[src/rtl/mem_stage.sv]
// mem_stage: EX/MEM stage register plus a req/ack data-memory access controller.
// Optional build macro MEM_ALIGN_CHECK_EN: a captured mem op to an odd address
// skips the memory request and completes straight away with mem_err.
module mem_stage #(
  parameter int unsigned DATA_W  = 16,
  parameter int unsigned REG_W   = 3,
  parameter int unsigned TIMEOUT = 255
) (
  input  logic              clk,
  input  logic              rst,
  input  logic              ex_valid,
  input  logic              ex_regWrite,
  input  logic [1:0]        ex_memToReg,
  input  logic [REG_W-1:0]  ex_write_reg,
  input  logic              ex_memRead,
  input  logic              ex_memWrite,
  input  logic [DATA_W-1:0] ex_alu_out,
  input  logic [DATA_W-1:0] ex_write_data,
  input  logic [DATA_W-1:0] ex_pc_plus,
  input  logic [DATA_W-1:0] ex_sign_ext_low_bits,
  input  logic              flush,
  output logic              stall_out,
  output logic              dmem_req,
  output logic              dmem_wr,
  output logic [DATA_W-1:0] dmem_addr,
  output logic [DATA_W-1:0] dmem_wdata,
  input  logic              dmem_ack,
  input  logic [DATA_W-1:0] dmem_rdata,
  output logic              mem_regWrite,
  output logic [1:0]        mem_memToReg,
  output logic [REG_W-1:0]  mem_write_reg,
  output logic [DATA_W-1:0] mem_alu_out,
  output logic [DATA_W-1:0] mem_pc_plus,
  output logic [DATA_W-1:0] mem_sign_ext_low_bits,
  output logic [DATA_W-1:0] mem_read_data,
  output logic              mem_err
);

  localparam logic [1:0] S_IDLE = 2'd0;
  localparam logic [1:0] S_WAIT = 2'd1;
  localparam logic [1:0] S_DONE = 2'd2;

  // Counter only needs to reach TIMEOUT-1; the TIMEOUT-th idle cycle aborts.
  localparam int unsigned CNT_W   = (TIMEOUT < 2) ? 1 : $clog2(TIMEOUT);
  localparam int unsigned TO_LAST = (TIMEOUT == 0) ? 0 : TIMEOUT - 1;

  logic [1:0]        r_state;
  logic [1:0]        w_state_nxt;
  logic [CNT_W-1:0]  r_cnt;
  logic [CNT_W-1:0]  w_cnt_nxt;
  logic              r_err;
  logic              w_err_nxt;
  logic              w_capture;
  logic              w_load_rdata;
  logic              w_cap_valid;
  logic              w_cap_memop;
  logic              w_misalign;
  logic              w_to_hit;

  logic              r_valid;
  logic              r_regWrite;
  logic              r_memRead;
  logic              r_memWrite;
  logic [1:0]        r_memToReg;
  logic [REG_W-1:0]  r_write_reg;
  logic [DATA_W-1:0] r_alu_out;
  logic [DATA_W-1:0] r_write_data;
  logic [DATA_W-1:0] r_pc_plus;
  logic [DATA_W-1:0] r_sign_ext;
  logic [DATA_W-1:0] r_read_data;

  assign w_cap_valid = ex_valid & ~flush;
  assign w_cap_memop = w_cap_valid & (ex_memRead | ex_memWrite);
  assign w_to_hit    = (TIMEOUT != 0) && (r_cnt == CNT_W'(TO_LAST));

`ifdef MEM_ALIGN_CHECK_EN
  assign w_misalign = ex_alu_out[0];
`else
  assign w_misalign = 1'b0;
`endif

  // Next-state, capture enable, timeout counter and error pulse decode.
  always_comb begin
    w_state_nxt  = r_state;
    w_cnt_nxt    = r_cnt;
    w_err_nxt    = 1'b0;
    w_capture    = 1'b0;
    w_load_rdata = 1'b0;
    case (r_state)
      S_IDLE, S_DONE: begin
        w_capture = 1'b1;
        w_cnt_nxt = '0;
        if (w_cap_memop && w_misalign) begin
          w_state_nxt = S_DONE;
          w_err_nxt   = 1'b1;
        end else if (w_cap_memop) begin
          w_state_nxt = S_WAIT;
        end else begin
          w_state_nxt = S_IDLE;
        end
      end
      S_WAIT: begin
        if (dmem_ack) begin
          w_state_nxt  = S_DONE;
          w_cnt_nxt    = '0;
          w_load_rdata = r_memRead & ~r_memWrite;
        end else if (w_to_hit) begin
          w_state_nxt = S_DONE;
          w_cnt_nxt   = '0;
          w_err_nxt   = 1'b1;
        end else begin
          w_cnt_nxt = r_cnt + CNT_W'(1);
        end
      end
      default: begin
        w_state_nxt = S_IDLE;
        w_cnt_nxt   = '0;
      end
    endcase
  end

  // Controller state, timeout counter and error pulse.
  always_ff @(posedge clk or negedge rst) begin
    if (!rst) begin
      r_state <= S_IDLE;
      r_cnt   <= '0;
      r_err   <= 1'b0;
    end else begin
      r_state <= w_state_nxt;
      r_cnt   <= w_cnt_nxt;
      r_err   <= w_err_nxt;
    end
  end

  // EX/MEM stage register; holds while an access is outstanding.
  always_ff @(posedge clk or negedge rst) begin
    if (!rst) begin
      r_valid      <= 1'b0;
      r_regWrite   <= 1'b0;
      r_memRead    <= 1'b0;
      r_memWrite   <= 1'b0;
      r_memToReg   <= '0;
      r_write_reg  <= '0;
      r_alu_out    <= '0;
      r_write_data <= '0;
      r_pc_plus    <= '0;
      r_sign_ext   <= '0;
    end else if (w_capture) begin
      r_valid      <= w_cap_valid;
      r_regWrite   <= w_cap_valid & ex_regWrite;
      r_memRead    <= w_cap_valid & ex_memRead;
      r_memWrite   <= w_cap_valid & ex_memWrite;
      r_memToReg   <= ex_memToReg;
      r_write_reg  <= ex_write_reg;
      r_alu_out    <= ex_alu_out;
      r_write_data <= ex_write_data;
      r_pc_plus    <= ex_pc_plus;
      r_sign_ext   <= ex_sign_ext_low_bits;
    end
  end

  // Load data latch, written only when a load is acknowledged.
  always_ff @(posedge clk or negedge rst) begin
    if (!rst) begin
      r_read_data <= '0;
    end else if (w_load_rdata) begin
      r_read_data <= dmem_rdata;
    end
  end

  assign stall_out             = (r_state == S_WAIT);
  assign dmem_req              = (r_state == S_WAIT);
  assign dmem_wr               = r_memWrite;
  assign dmem_addr             = r_alu_out;
  assign dmem_wdata            = r_write_data;
  assign mem_regWrite          = r_valid & r_regWrite & (r_state != S_WAIT) & ~r_err;
  assign mem_memToReg          = r_memToReg;
  assign mem_write_reg         = r_write_reg;
  assign mem_alu_out           = r_alu_out;
  assign mem_pc_plus           = r_pc_plus;
  assign mem_sign_ext_low_bits = r_sign_ext;
  assign mem_read_data         = r_read_data;
  assign mem_err               = r_err;

endmodule

[config.mk]
export PLATFORM = asap7
export DESIGN_NAME = mem_stage
export DESIGN_NICKNAME = d
export VERILOG_FILES = /design/src/rtl/mem_stage.sv
export SDC_FILE = /design/constraint.sdc
export NUM_CORES = 1
export LEC_CHECK = 0
export ABC_AREA = 1
export ABC_CLOCK_PERIOD_IN_PS = 184
export BUFFER_PORTS_ARGS = -buffer_cell BUFx2_ASAP7_75t_R
export CAP_MARGIN = 10
export CORE_MARGIN = 2
export CORE_UTILIZATION = 35
export CORNER = BC
export CTS_BUF_LIST = BUFx16f_ASAP7_75t_R
export DETAILED_ROUTE_END_ITERATION = 8
export MAX_ROUTING_LAYER = M5
export PLACE_DENSITY = 0.62
export SLEW_MARGIN = 20
export SYNTH_ARGS = -nofsm -noshare
export SYNTH_HDL_FRONTEND = slang
export SYNTH_SLANG_ARGS = --single-unit
[constraint.sdc]
# times in ps, capacitances in fF
create_clock -name clk -period 184 [get_ports clk]
set_input_delay 9.2 -clock clk [delete_from_list [all_inputs] [get_ports clk]]
set_output_delay 9.2 -clock clk [all_outputs]
set_load 5 [all_outputs]
==> results of run 1 <==
worst min-delay path, cell delays in order:
cell and delay, ps:
BUFx2_ASAP7_75t_R 10, INVx1_ASAP7_75t_R 5, AND3x1_ASAP7_75t_R 16, OAI21x1_ASAP7_75t_R 7, NAND2x1_ASAP7_75t_R 6
power by group through the flow:
stage	Clock, mW	Sequential (mW)	Combinational [mW]
3_3_place_gp	0	0.892	0.807
5_1_grt	0.816	0.889	0.936
3_5_place_dp	0	0.894	0.811
6_report	0.779	0.882	0.895
4_1_cts	0.790	0.883	0.895
2_1_floorplan	0	0.886	0.569
metal layers:
metal | track usage | up-vias | part of all wire
M4 | 0.0346 | 105 | 0.12
M7 | - | - | 0
M3 | 0.125 | 372 | 0.43
M6 | - | 0 | 0
M5 | 0.0320 | 0 | 0.067
M1 | - | 2199 | -
M2 | 0.152 | 2898 | 0.38
synth_stat cells, drive strengths merged:
cell type and number:
INV 117, DFFASRHQN 100, NOR2 81, AO21 70
BUF 36, NAND2 26, OAI21 20, NOR3 5
AND2 3, AO22 3, AND3 2, AND4 2
AOI21 2, NAND3 1, TIEHI 1, XNOR2 1
XOR2 1
final timing paths:
| check | startpoint | to | slack, ps | cells past startpoint |
|---|---|---|---|---|
| setup / recovery | r_state[0]$_DFFE_PN0P_ | mem_regWrite | 17 | 4 |
| hold / removal | flush | r_state[0]$_DFFE_PN0P_ | 4 | 5 |
| setup reg to reg | r_state[0]$_DFFE_PN0P_ | dmem_addr[9]$_DFFE_PN0P_ | 18 | 4 |
| hold reg to reg | r_cnt[0]$_DFF_PN0_ | r_cnt[0]$_DFF_PN0_ | 48 | 2 |
| max in group asynchronous | rst | mem_sign_ext_low_bits[3]$_DFFE_PN0P_ | 155 | 3 |
| min in group asynchronous | rst | mem_read_data[1]$_DFFE_PN0P_ | 5 | 3 |
logic make-up (layout without fill, tap and decap cells):
kind of cell | count (synthesis) | count (layout) | share of synthesized area
buffers and inverters | 153 | 522 | 0.120
AND/OR/NAND/NOR | 120 | 120 | 0.167
flip-flops | 100 | 100 | 0.571
AO/OA/AOI/OAI | 95 | 95 | 0.137
XOR/XNOR | 2 | 2 | 0.00483
other | 1 | 100 | 0.000659
cell type report:
class                      count  area [um2]
tap                          100        2.92
sequential                   100        37.9
timing repair buffer         390        28.9
multi-input combinational    217        20.5
inverter                     117        5.16
fill                         916        82.1
clock inverter                 6       0.408
clock buffer                   9        2.89
tie                          100        4.37
per-stage QoR:
stage          setup WS (ps)  std cells  cell area, um2  total power, mW   util
2_1_floorplan           27.9        570            70.7             1.45      -
3_3_place_gp            29.1        844            86.6             1.70  0.468
3_5_place_dp            26.4        844            86.6             1.70  0.468
4_1_cts                 15.0       1033             103             2.57  0.554
5_1_grt                 12.6       1039             103             2.64  0.556
6_report                17.4       1039             103             2.56  0.556
timing repair:
action                                  in CTS  in global routing
hold buffers                               174                  6
endpoints found under the setup margin       0                  0
endpoints found under the hold margin      111                  4
==> impl_metrics.xml, run 1 <==
<?xml version="1.0" encoding="UTF-8"?>
<metrics>
  <group name="run_status">
    <metric name="status" unit="">completed</metric>
  </group>
  <group name="cells_and_area">
    <metric name="mostFrequentLayoutCells" unit="">BUFx2_ASAP7_75t_R, INVx1_ASAP7_75t_R, DFFASRHQNx1_ASAP7_75t_R, TIEHIx1_ASAP7_75t_R, NOR2x1_ASAP7_75t_R</metric>
    <metric name="layout_commonest_cell" unit="">BUFx2_ASAP7_75t_R</metric>
    <metric name="diodes" unit="">0</metric>
    <metric name="ratio_of_cells_with_drive_above_1_in_the_final_layout" unit="">0.440</metric>
    <metric name="areaGrowthSynthToFinish" unit="%">55.2</metric>
    <metric name="finish.net_count" unit="">1028</metric>
  </group>
  <group name="cts">
    <metric name="cts_max_level" unit="">3</metric>
    <metric name="clk_root_buffer_cell" unit="">BUFx16f_ASAP7_75t_R</metric>
    <metric name="clock-sinks" unit="">100</metric>
    <metric name="cts.path.max_buffers" unit="">2</metric>
    <metric name="number_of_cts_inserted_buffers" unit="">9</metric>
    <metric name="cts-resized-gates" unit="">0</metric>
    <metric name="cts.clk_slew.worst_paths" unit="ps">10</metric>
    <metric name="cts_tree" unit="">built</metric>
    <metric name="insertion_delay" unit="ps">38</metric>
    <metric name="post_cts_setup_buffer_count" unit="">0</metric>
  </group>
  <group name="sta">
    <metric name="grt_setup_unrepaired" unit="">no</metric>
    <metric name="report.final.setup_viol" unit="">0</metric>
    <metric name="final_min_period_over_clock_period" unit="">0.906</metric>
    <metric name="setup-tns-final" unit="ps">0</metric>
    <metric name="holdWs" unit="ps">4.41</metric>
    <metric name="maxSlewHeadroom" unit="">0.771</metric>
    <metric name="hold_viol" unit="">0</metric>
    <metric name="max_slew_violation_total_from_the_final_report" unit="">0</metric>
    <metric name="fmaxAchievable" unit="MHz">6000</metric>
    <metric name="tightestPinTransition" unit="ps">73.3</metric>
    <metric name="final_period_minus_worst_setup_slack" unit="ps">167</metric>
    <metric name="final.setup_skew" unit="ps">3.62</metric>
  </group>
  <group name="route">
    <metric name="detail_route.iter0.violations" unit="">141</metric>
    <metric name="detailroute.via_count" unit="">5574</metric>
    <metric name="routed-wl-m4" unit="um">221</metric>
    <metric name="wl_m2" unit="um">687</metric>
    <metric name="route.final.wire_length" unit="um">1820</metric>
    <metric name="dr.pass1.iters" unit="">3</metric>
    <metric name="dr_wl_m3" unit="um">788</metric>
    <metric name="drt-wirelength-per-cell" unit="um">1.75</metric>
    <metric name="detail_route.drc_violations" unit="">0</metric>
    <metric name="ant_nets" unit="">0</metric>
    <metric name="routed_via_density" unit="">5.36</metric>
  </group>
  <group name="synthesis">
    <metric name="mappedNetlistArea" unit="um2">66.4</metric>
    <metric name="synth_top_cells_by_area" unit="">DFFASRHQNx1_ASAP7_75t_R, NOR2x1_ASAP7_75t_R, AO21x1_ASAP7_75t_R, INVx1_ASAP7_75t_R, BUFx2_ASAP7_75t_R</metric>
    <metric name="ys_seq_elements" unit="">100</metric>
    <metric name="synthesis.area_per_instance" unit="um2">0.141</metric>
    <metric name="synth.lib_cells_used.distinct" unit="">22</metric>
    <metric name="synth_area_leader_cell" unit="">DFFASRHQNx1_ASAP7_75t_R</metric>
    <metric name="yosysWarningCount" unit="">1</metric>
    <metric name="synth_cells" unit="">471</metric>
    <metric name="yosysSeqAreaShare" unit="">0.571</metric>
    <metric name="synthDominantCellAreaShare" unit="">0.571</metric>
  </group>
  <group name="job">
    <metric name="cap_viol_max_count" unit="">0</metric>
  </group>
  <group name="floorplanning">
    <metric name="rows" unit="">50</metric>
    <metric name="die_area" unit="um2">316</metric>
    <metric name="fp.dieW" unit="um">17.8</metric>
    <metric name="floorplan.die.height" unit="um">17.8</metric>
    <metric name="core_area" unit="um2">185</metric>
    <metric name="initial_utilization" unit="">0.359</metric>
    <metric name="ios" unit="">199</metric>
  </group>
  <group name="place">
    <metric name="global_placement_routability_congestion" unit="">0.617</metric>
    <metric name="io_buffer_count" unit="">198</metric>
    <metric name="dpl.hpwl" unit="um">1340</metric>
  </group>
  <group name="critical_path">
    <metric name="end_kind" unit="">output port</metric>
    <metric name="critical_path_required" unit="ps">175</metric>
    <metric name="worst_path_largest_cell_delay" unit="ps">47</metric>
    <metric name="timing.critical_path.arrival" unit="ps">157</metric>
    <metric name="crit_chain" unit="">INVx2 -&gt; NAND2x2 -&gt; AND4x1 -&gt; BUFx2</metric>
    <metric name="start_kind" unit="">flip-flop</metric>
    <metric name="critPathBufInv" unit="">2</metric>
    <metric name="cp_top_family" unit="">flip-flops</metric>
    <metric name="crit_fanout" unit="">5</metric>
    <metric name="worst-setup-path-type" unit="">reg -&gt; out</metric>
    <metric name="worst_path_slowest_cell" unit="">DFFASRHQNx1_ASAP7_75t_R</metric>
  </group>
  <group name="pwr">
    <metric name="swShare" unit="">0.368</metric>
    <metric name="seq_power_share" unit="">0.345</metric>
    <metric name="switching_power" unit="mW">0.941</metric>
    <metric name="static-leakage-power" unit="nW">45.5</metric>
    <metric name="cell_internal_pwr" unit="mW">1.62</metric>
    <metric name="p_per_area" unit="mW/mm2">24800</metric>
    <metric name="irDropWorstVdd" unit="V">0.00690</metric>
    <metric name="clock_power_share" unit="">0.305</metric>
    <metric name="comb_power_share" unit="">0.350</metric>
  </group>
  <group name="global_route">
    <metric name="grtUsageTotal" unit="">0.0904</metric>
    <metric name="grt_first_pass_wirelength" unit="um">2850</metric>
    <metric name="grt-ovfl-total" unit="">0</metric>
    <metric name="number_of_global_route_vias_before_repair" unit="">5519</metric>
    <metric name="grt_start_max_net_pins" unit="">43</metric>
  </group>
  <group name="worst_hold_path">
    <metric name="hold_path.class" unit="">in -&gt; reg</metric>
  </group>
</metrics>
Power figures use the tool's default switching activity.
==> run 2: changes to the inputs <==
--- a/config.mk
+++ b/config.mk
@@ -9,13 +9,16 @@
 export ABC_CLOCK_PERIOD_IN_PS = 184
 export BUFFER_PORTS_ARGS = -buffer_cell BUFx2_ASAP7_75t_R
 export CAP_MARGIN = 10
+export CELL_PAD_IN_SITES_DETAIL_PLACEMENT = 1
+export CELL_PAD_IN_SITES_GLOBAL_PLACEMENT = 2
+export CORE_ASPECT_RATIO = 1.25
 export CORE_MARGIN = 2
-export CORE_UTILIZATION = 35
+export CORE_UTILIZATION = 31
 export CORNER = BC
 export CTS_BUF_LIST = BUFx16f_ASAP7_75t_R
 export DETAILED_ROUTE_END_ITERATION = 8
 export MAX_ROUTING_LAYER = M5
-export PLACE_DENSITY = 0.62
+export PLACE_DENSITY_LB_ADDON = 0.1
 export SLEW_MARGIN = 20
 export SYNTH_ARGS = -nofsm -noshare
 export SYNTH_HDL_FRONTEND = slang
==> run 2 against run 1 <==
Effect of this change:
- via count down 0.16%
- sequential share of layout area down 0.28 points
- power up 0.61%
- sequential power about the same
- wire length up 7.4%
- combinational power about the same
- non-clock buffer count up 1
- fmax down 6.8%
- critical endpoint is now mem_sign_ext_low_bits[0]$_DFFE_PN0P_
- highest routed layer unchanged
==> impl_metrics.xml, run 2 (synthesis gave the netlist of run 1 again) <==
<?xml version="1.0" encoding="UTF-8"?>
<metrics>
  <group name="floorplanning">
    <metric name="initial_utilization" unit="">0.315</metric>
    <metric name="core_area" unit="um2">211</metric>
    <metric name="fp.dieW" unit="um">17.1</metric>
    <metric name="rows" unit="">60</metric>
    <metric name="floorplan.die.height" unit="um">20.4</metric>
    <metric name="die_area" unit="um2">348</metric>
    <metric name="ios" unit="">199</metric>
  </group>
  <group name="route">
    <metric name="detail_route.drc_violations" unit="">0</metric>
    <metric name="drt-wirelength-per-cell" unit="um">1.84</metric>
    <metric name="detailroute.via_count" unit="">5565</metric>
    <metric name="ant_nets" unit="">0</metric>
    <metric name="routed_via_density" unit="">5.25</metric>
    <metric name="route.final.wire_length" unit="um">1950</metric>
    <metric name="detail_route.iter0.violations" unit="">80</metric>
    <metric name="dr.pass1.iters" unit="">2</metric>
  </group>
  <group name="cts">
    <metric name="number_of_cts_inserted_buffers" unit="">9</metric>
    <metric name="cts.clk_slew.worst_paths" unit="ps">10</metric>
    <metric name="cts.path.max_buffers" unit="">2</metric>
    <metric name="insertion_delay" unit="ps">39</metric>
    <metric name="post_cts_setup_buffer_count" unit="">0</metric>
    <metric name="clk_root_buffer_cell" unit="">BUFx16f_ASAP7_75t_R</metric>
    <metric name="clock-sinks" unit="">100</metric>
    <metric name="cts_tree" unit="">built</metric>
    <metric name="cts-resized-gates" unit="">0</metric>
    <metric name="cts_hold_repair.buffers" unit="">178</metric>
    <metric name="cts_max_level" unit="">3</metric>
  </group>
  <group name="critical_path">
    <metric name="crit_fanout" unit="">58</metric>
    <metric name="start_kind" unit="">flip-flop</metric>
    <metric name="timing.critical_path.arrival" unit="ps">202</metric>
    <metric name="critical_path_required" unit="ps">207</metric>
    <metric name="end_kind" unit="">flip-flop</metric>
    <metric name="worst-setup-path-type" unit="">reg -&gt; reg</metric>
  </group>
  <group name="job">
    <metric name="cap_viol_max_count" unit="">0</metric>
  </group>
  <group name="sta">
    <metric name="max_slew_violation_total_from_the_final_report" unit="">0</metric>
    <metric name="tightestPinTransition" unit="ps">98.9</metric>
    <metric name="hold_viol" unit="">0</metric>
    <metric name="setup-tns-final" unit="ps">0</metric>
    <metric name="maxSlewHeadroom" unit="">0.691</metric>
    <metric name="postLayoutSetupSlackWorst" unit="ps">5.18</metric>
    <metric name="report.final.setup_viol" unit="">0</metric>
    <metric name="final_min_period_over_clock_period" unit="">0.972</metric>
    <metric name="final.setup_skew" unit="ps">3.08</metric>
    <metric name="final_period_minus_worst_setup_slack" unit="ps">179</metric>
    <metric name="fmaxAchievable" unit="MHz">5590</metric>
    <metric name="grt_setup_unrepaired" unit="">no</metric>
  </group>
  <group name="cells_and_area">
    <metric name="diodes" unit="">0</metric>
    <metric name="layout_commonest_cell" unit="">BUFx2_ASAP7_75t_R</metric>
    <metric name="finalNonFillerCells" unit="">1061</metric>
    <metric name="post-route-cell-area" unit="um2">104</metric>
    <metric name="finish.net_count" unit="">1029</metric>
    <metric name="areaGrowthSynthToFinish" unit="%">56.4</metric>
    <metric name="mostFrequentLayoutCells" unit="">BUFx2_ASAP7_75t_R, INVx1_ASAP7_75t_R, DFFASRHQNx1_ASAP7_75t_R, TIEHIx1_ASAP7_75t_R, NOR2x1_ASAP7_75t_R</metric>
    <metric name="ratio_of_cells_with_drive_above_1_in_the_final_layout" unit="">0.441</metric>
  </group>
  <group name="worst_hold_path">
    <metric name="hold_path.class" unit="">in -&gt; reg</metric>
  </group>
  <group name="pwr">
    <metric name="p_per_area" unit="mW/mm2">24800</metric>
    <metric name="static-leakage-power" unit="nW">45.5</metric>
    <metric name="finalPower" unit="mW">2.57</metric>
    <metric name="irDropWorstVdd" unit="V">0.00781</metric>
  </group>
  <group name="global_route">
    <metric name="number_of_global_route_vias_before_repair" unit="">5728</metric>
    <metric name="grt_start_max_net_pins" unit="">59</metric>
    <metric name="grt_first_pass_wirelength" unit="um">2980</metric>
    <metric name="grt-ovfl-total" unit="">0</metric>
    <metric name="grtUsageTotal" unit="">0.0888</metric>
  </group>
  <group name="place">
    <metric name="global_placement_routability_congestion" unit="">0.576</metric>
    <metric name="placement.setup.worst_slack" unit="ps">17.2</metric>
    <metric name="place_area" unit="um2">87.2</metric>
    <metric name="dpl.hpwl" unit="um">1430</metric>
    <metric name="dpl.cell_count" unit="">863</metric>
    <metric name="io_buffer_count" unit="">198</metric>
  </group>
  <group name="run_status">
    <metric name="status" unit="">completed</metric>
  </group>
</metrics>
run 2: cell count changes in the layout (fill, tap and decap cells not counted), sizes merged:
cell	before	now
INV	123	124
BUF	399	400
run 2: critical path: stages (launching register included):
cell	delay, ps
DFFASRHQNx1_ASAP7_75t_R	48
BUFx6f_ASAP7_75t_R	22
BUFx6f_ASAP7_75t_R	32
NOR2x1_ASAP7_75t_R	15
AO21x1_ASAP7_75t_R	15
run 2: path summary, 6_finish.rpt:
check                      slack (ps)  cells past startpoint                              endpoint                          from
setup reg to reg                    5                      4  mem_sign_ext_low_bits[0]$_DFFE_PN0P_        r_state[0]$_DFFE_PN0P_
max in group asynchronous         149                      3          mem_write_reg[1]$_DFFE_PN0P_                           rst
hold / removal                    0.8                      3                   r_valid$_DFFE_PN0P_                      ex_valid
min in group asynchronous           7                      3           mem_pc_plus[10]$_DFFE_PN0P_                           rst
hold reg to reg                    50                      3          mem_read_data[9]$_DFFE_PN0P_  mem_read_data[9]$_DFFE_PN0P_
setup / recovery                    5                      4  mem_sign_ext_low_bits[0]$_DFFE_PN0P_        r_state[0]$_DFFE_PN0P_
run 2: area by class of cell:
type	count	area, um2
clock buffers	9	2.89
clock inverters	7	0.510
fillers	1599	107
inverters	117	5.16
multi-input cells	217	20.5
flip-flops and latches	100	37.9
well taps	120	3.50
tie cells	100	4.37
repair buffers	391	29.0
run 2: per-layer routing:
metal,global-route usage,vias up,routed length (um)
M7,-,-,0
M6,-,0,0
M5,0.0324,0,149
M4,0.0312,111,199
M3,0.135,304,898
M2,0.137,2948,704
M1,-,2202,-
run 2: report_power, final:
group	switching, mW	internal (mW)
clock	0.335	0.462
combinational	0.543	0.352
sequential	0.0748	0.806
run 2: through the flow:
stage,utilization,hold WS [ps]
after detailed placement,0.413,21.0
final,0.493,0.807
after global routing,0.493,0.942
after global placement,0.413,21.3
after CTS,0.491,-17.2
after floorplan,-,-7.70
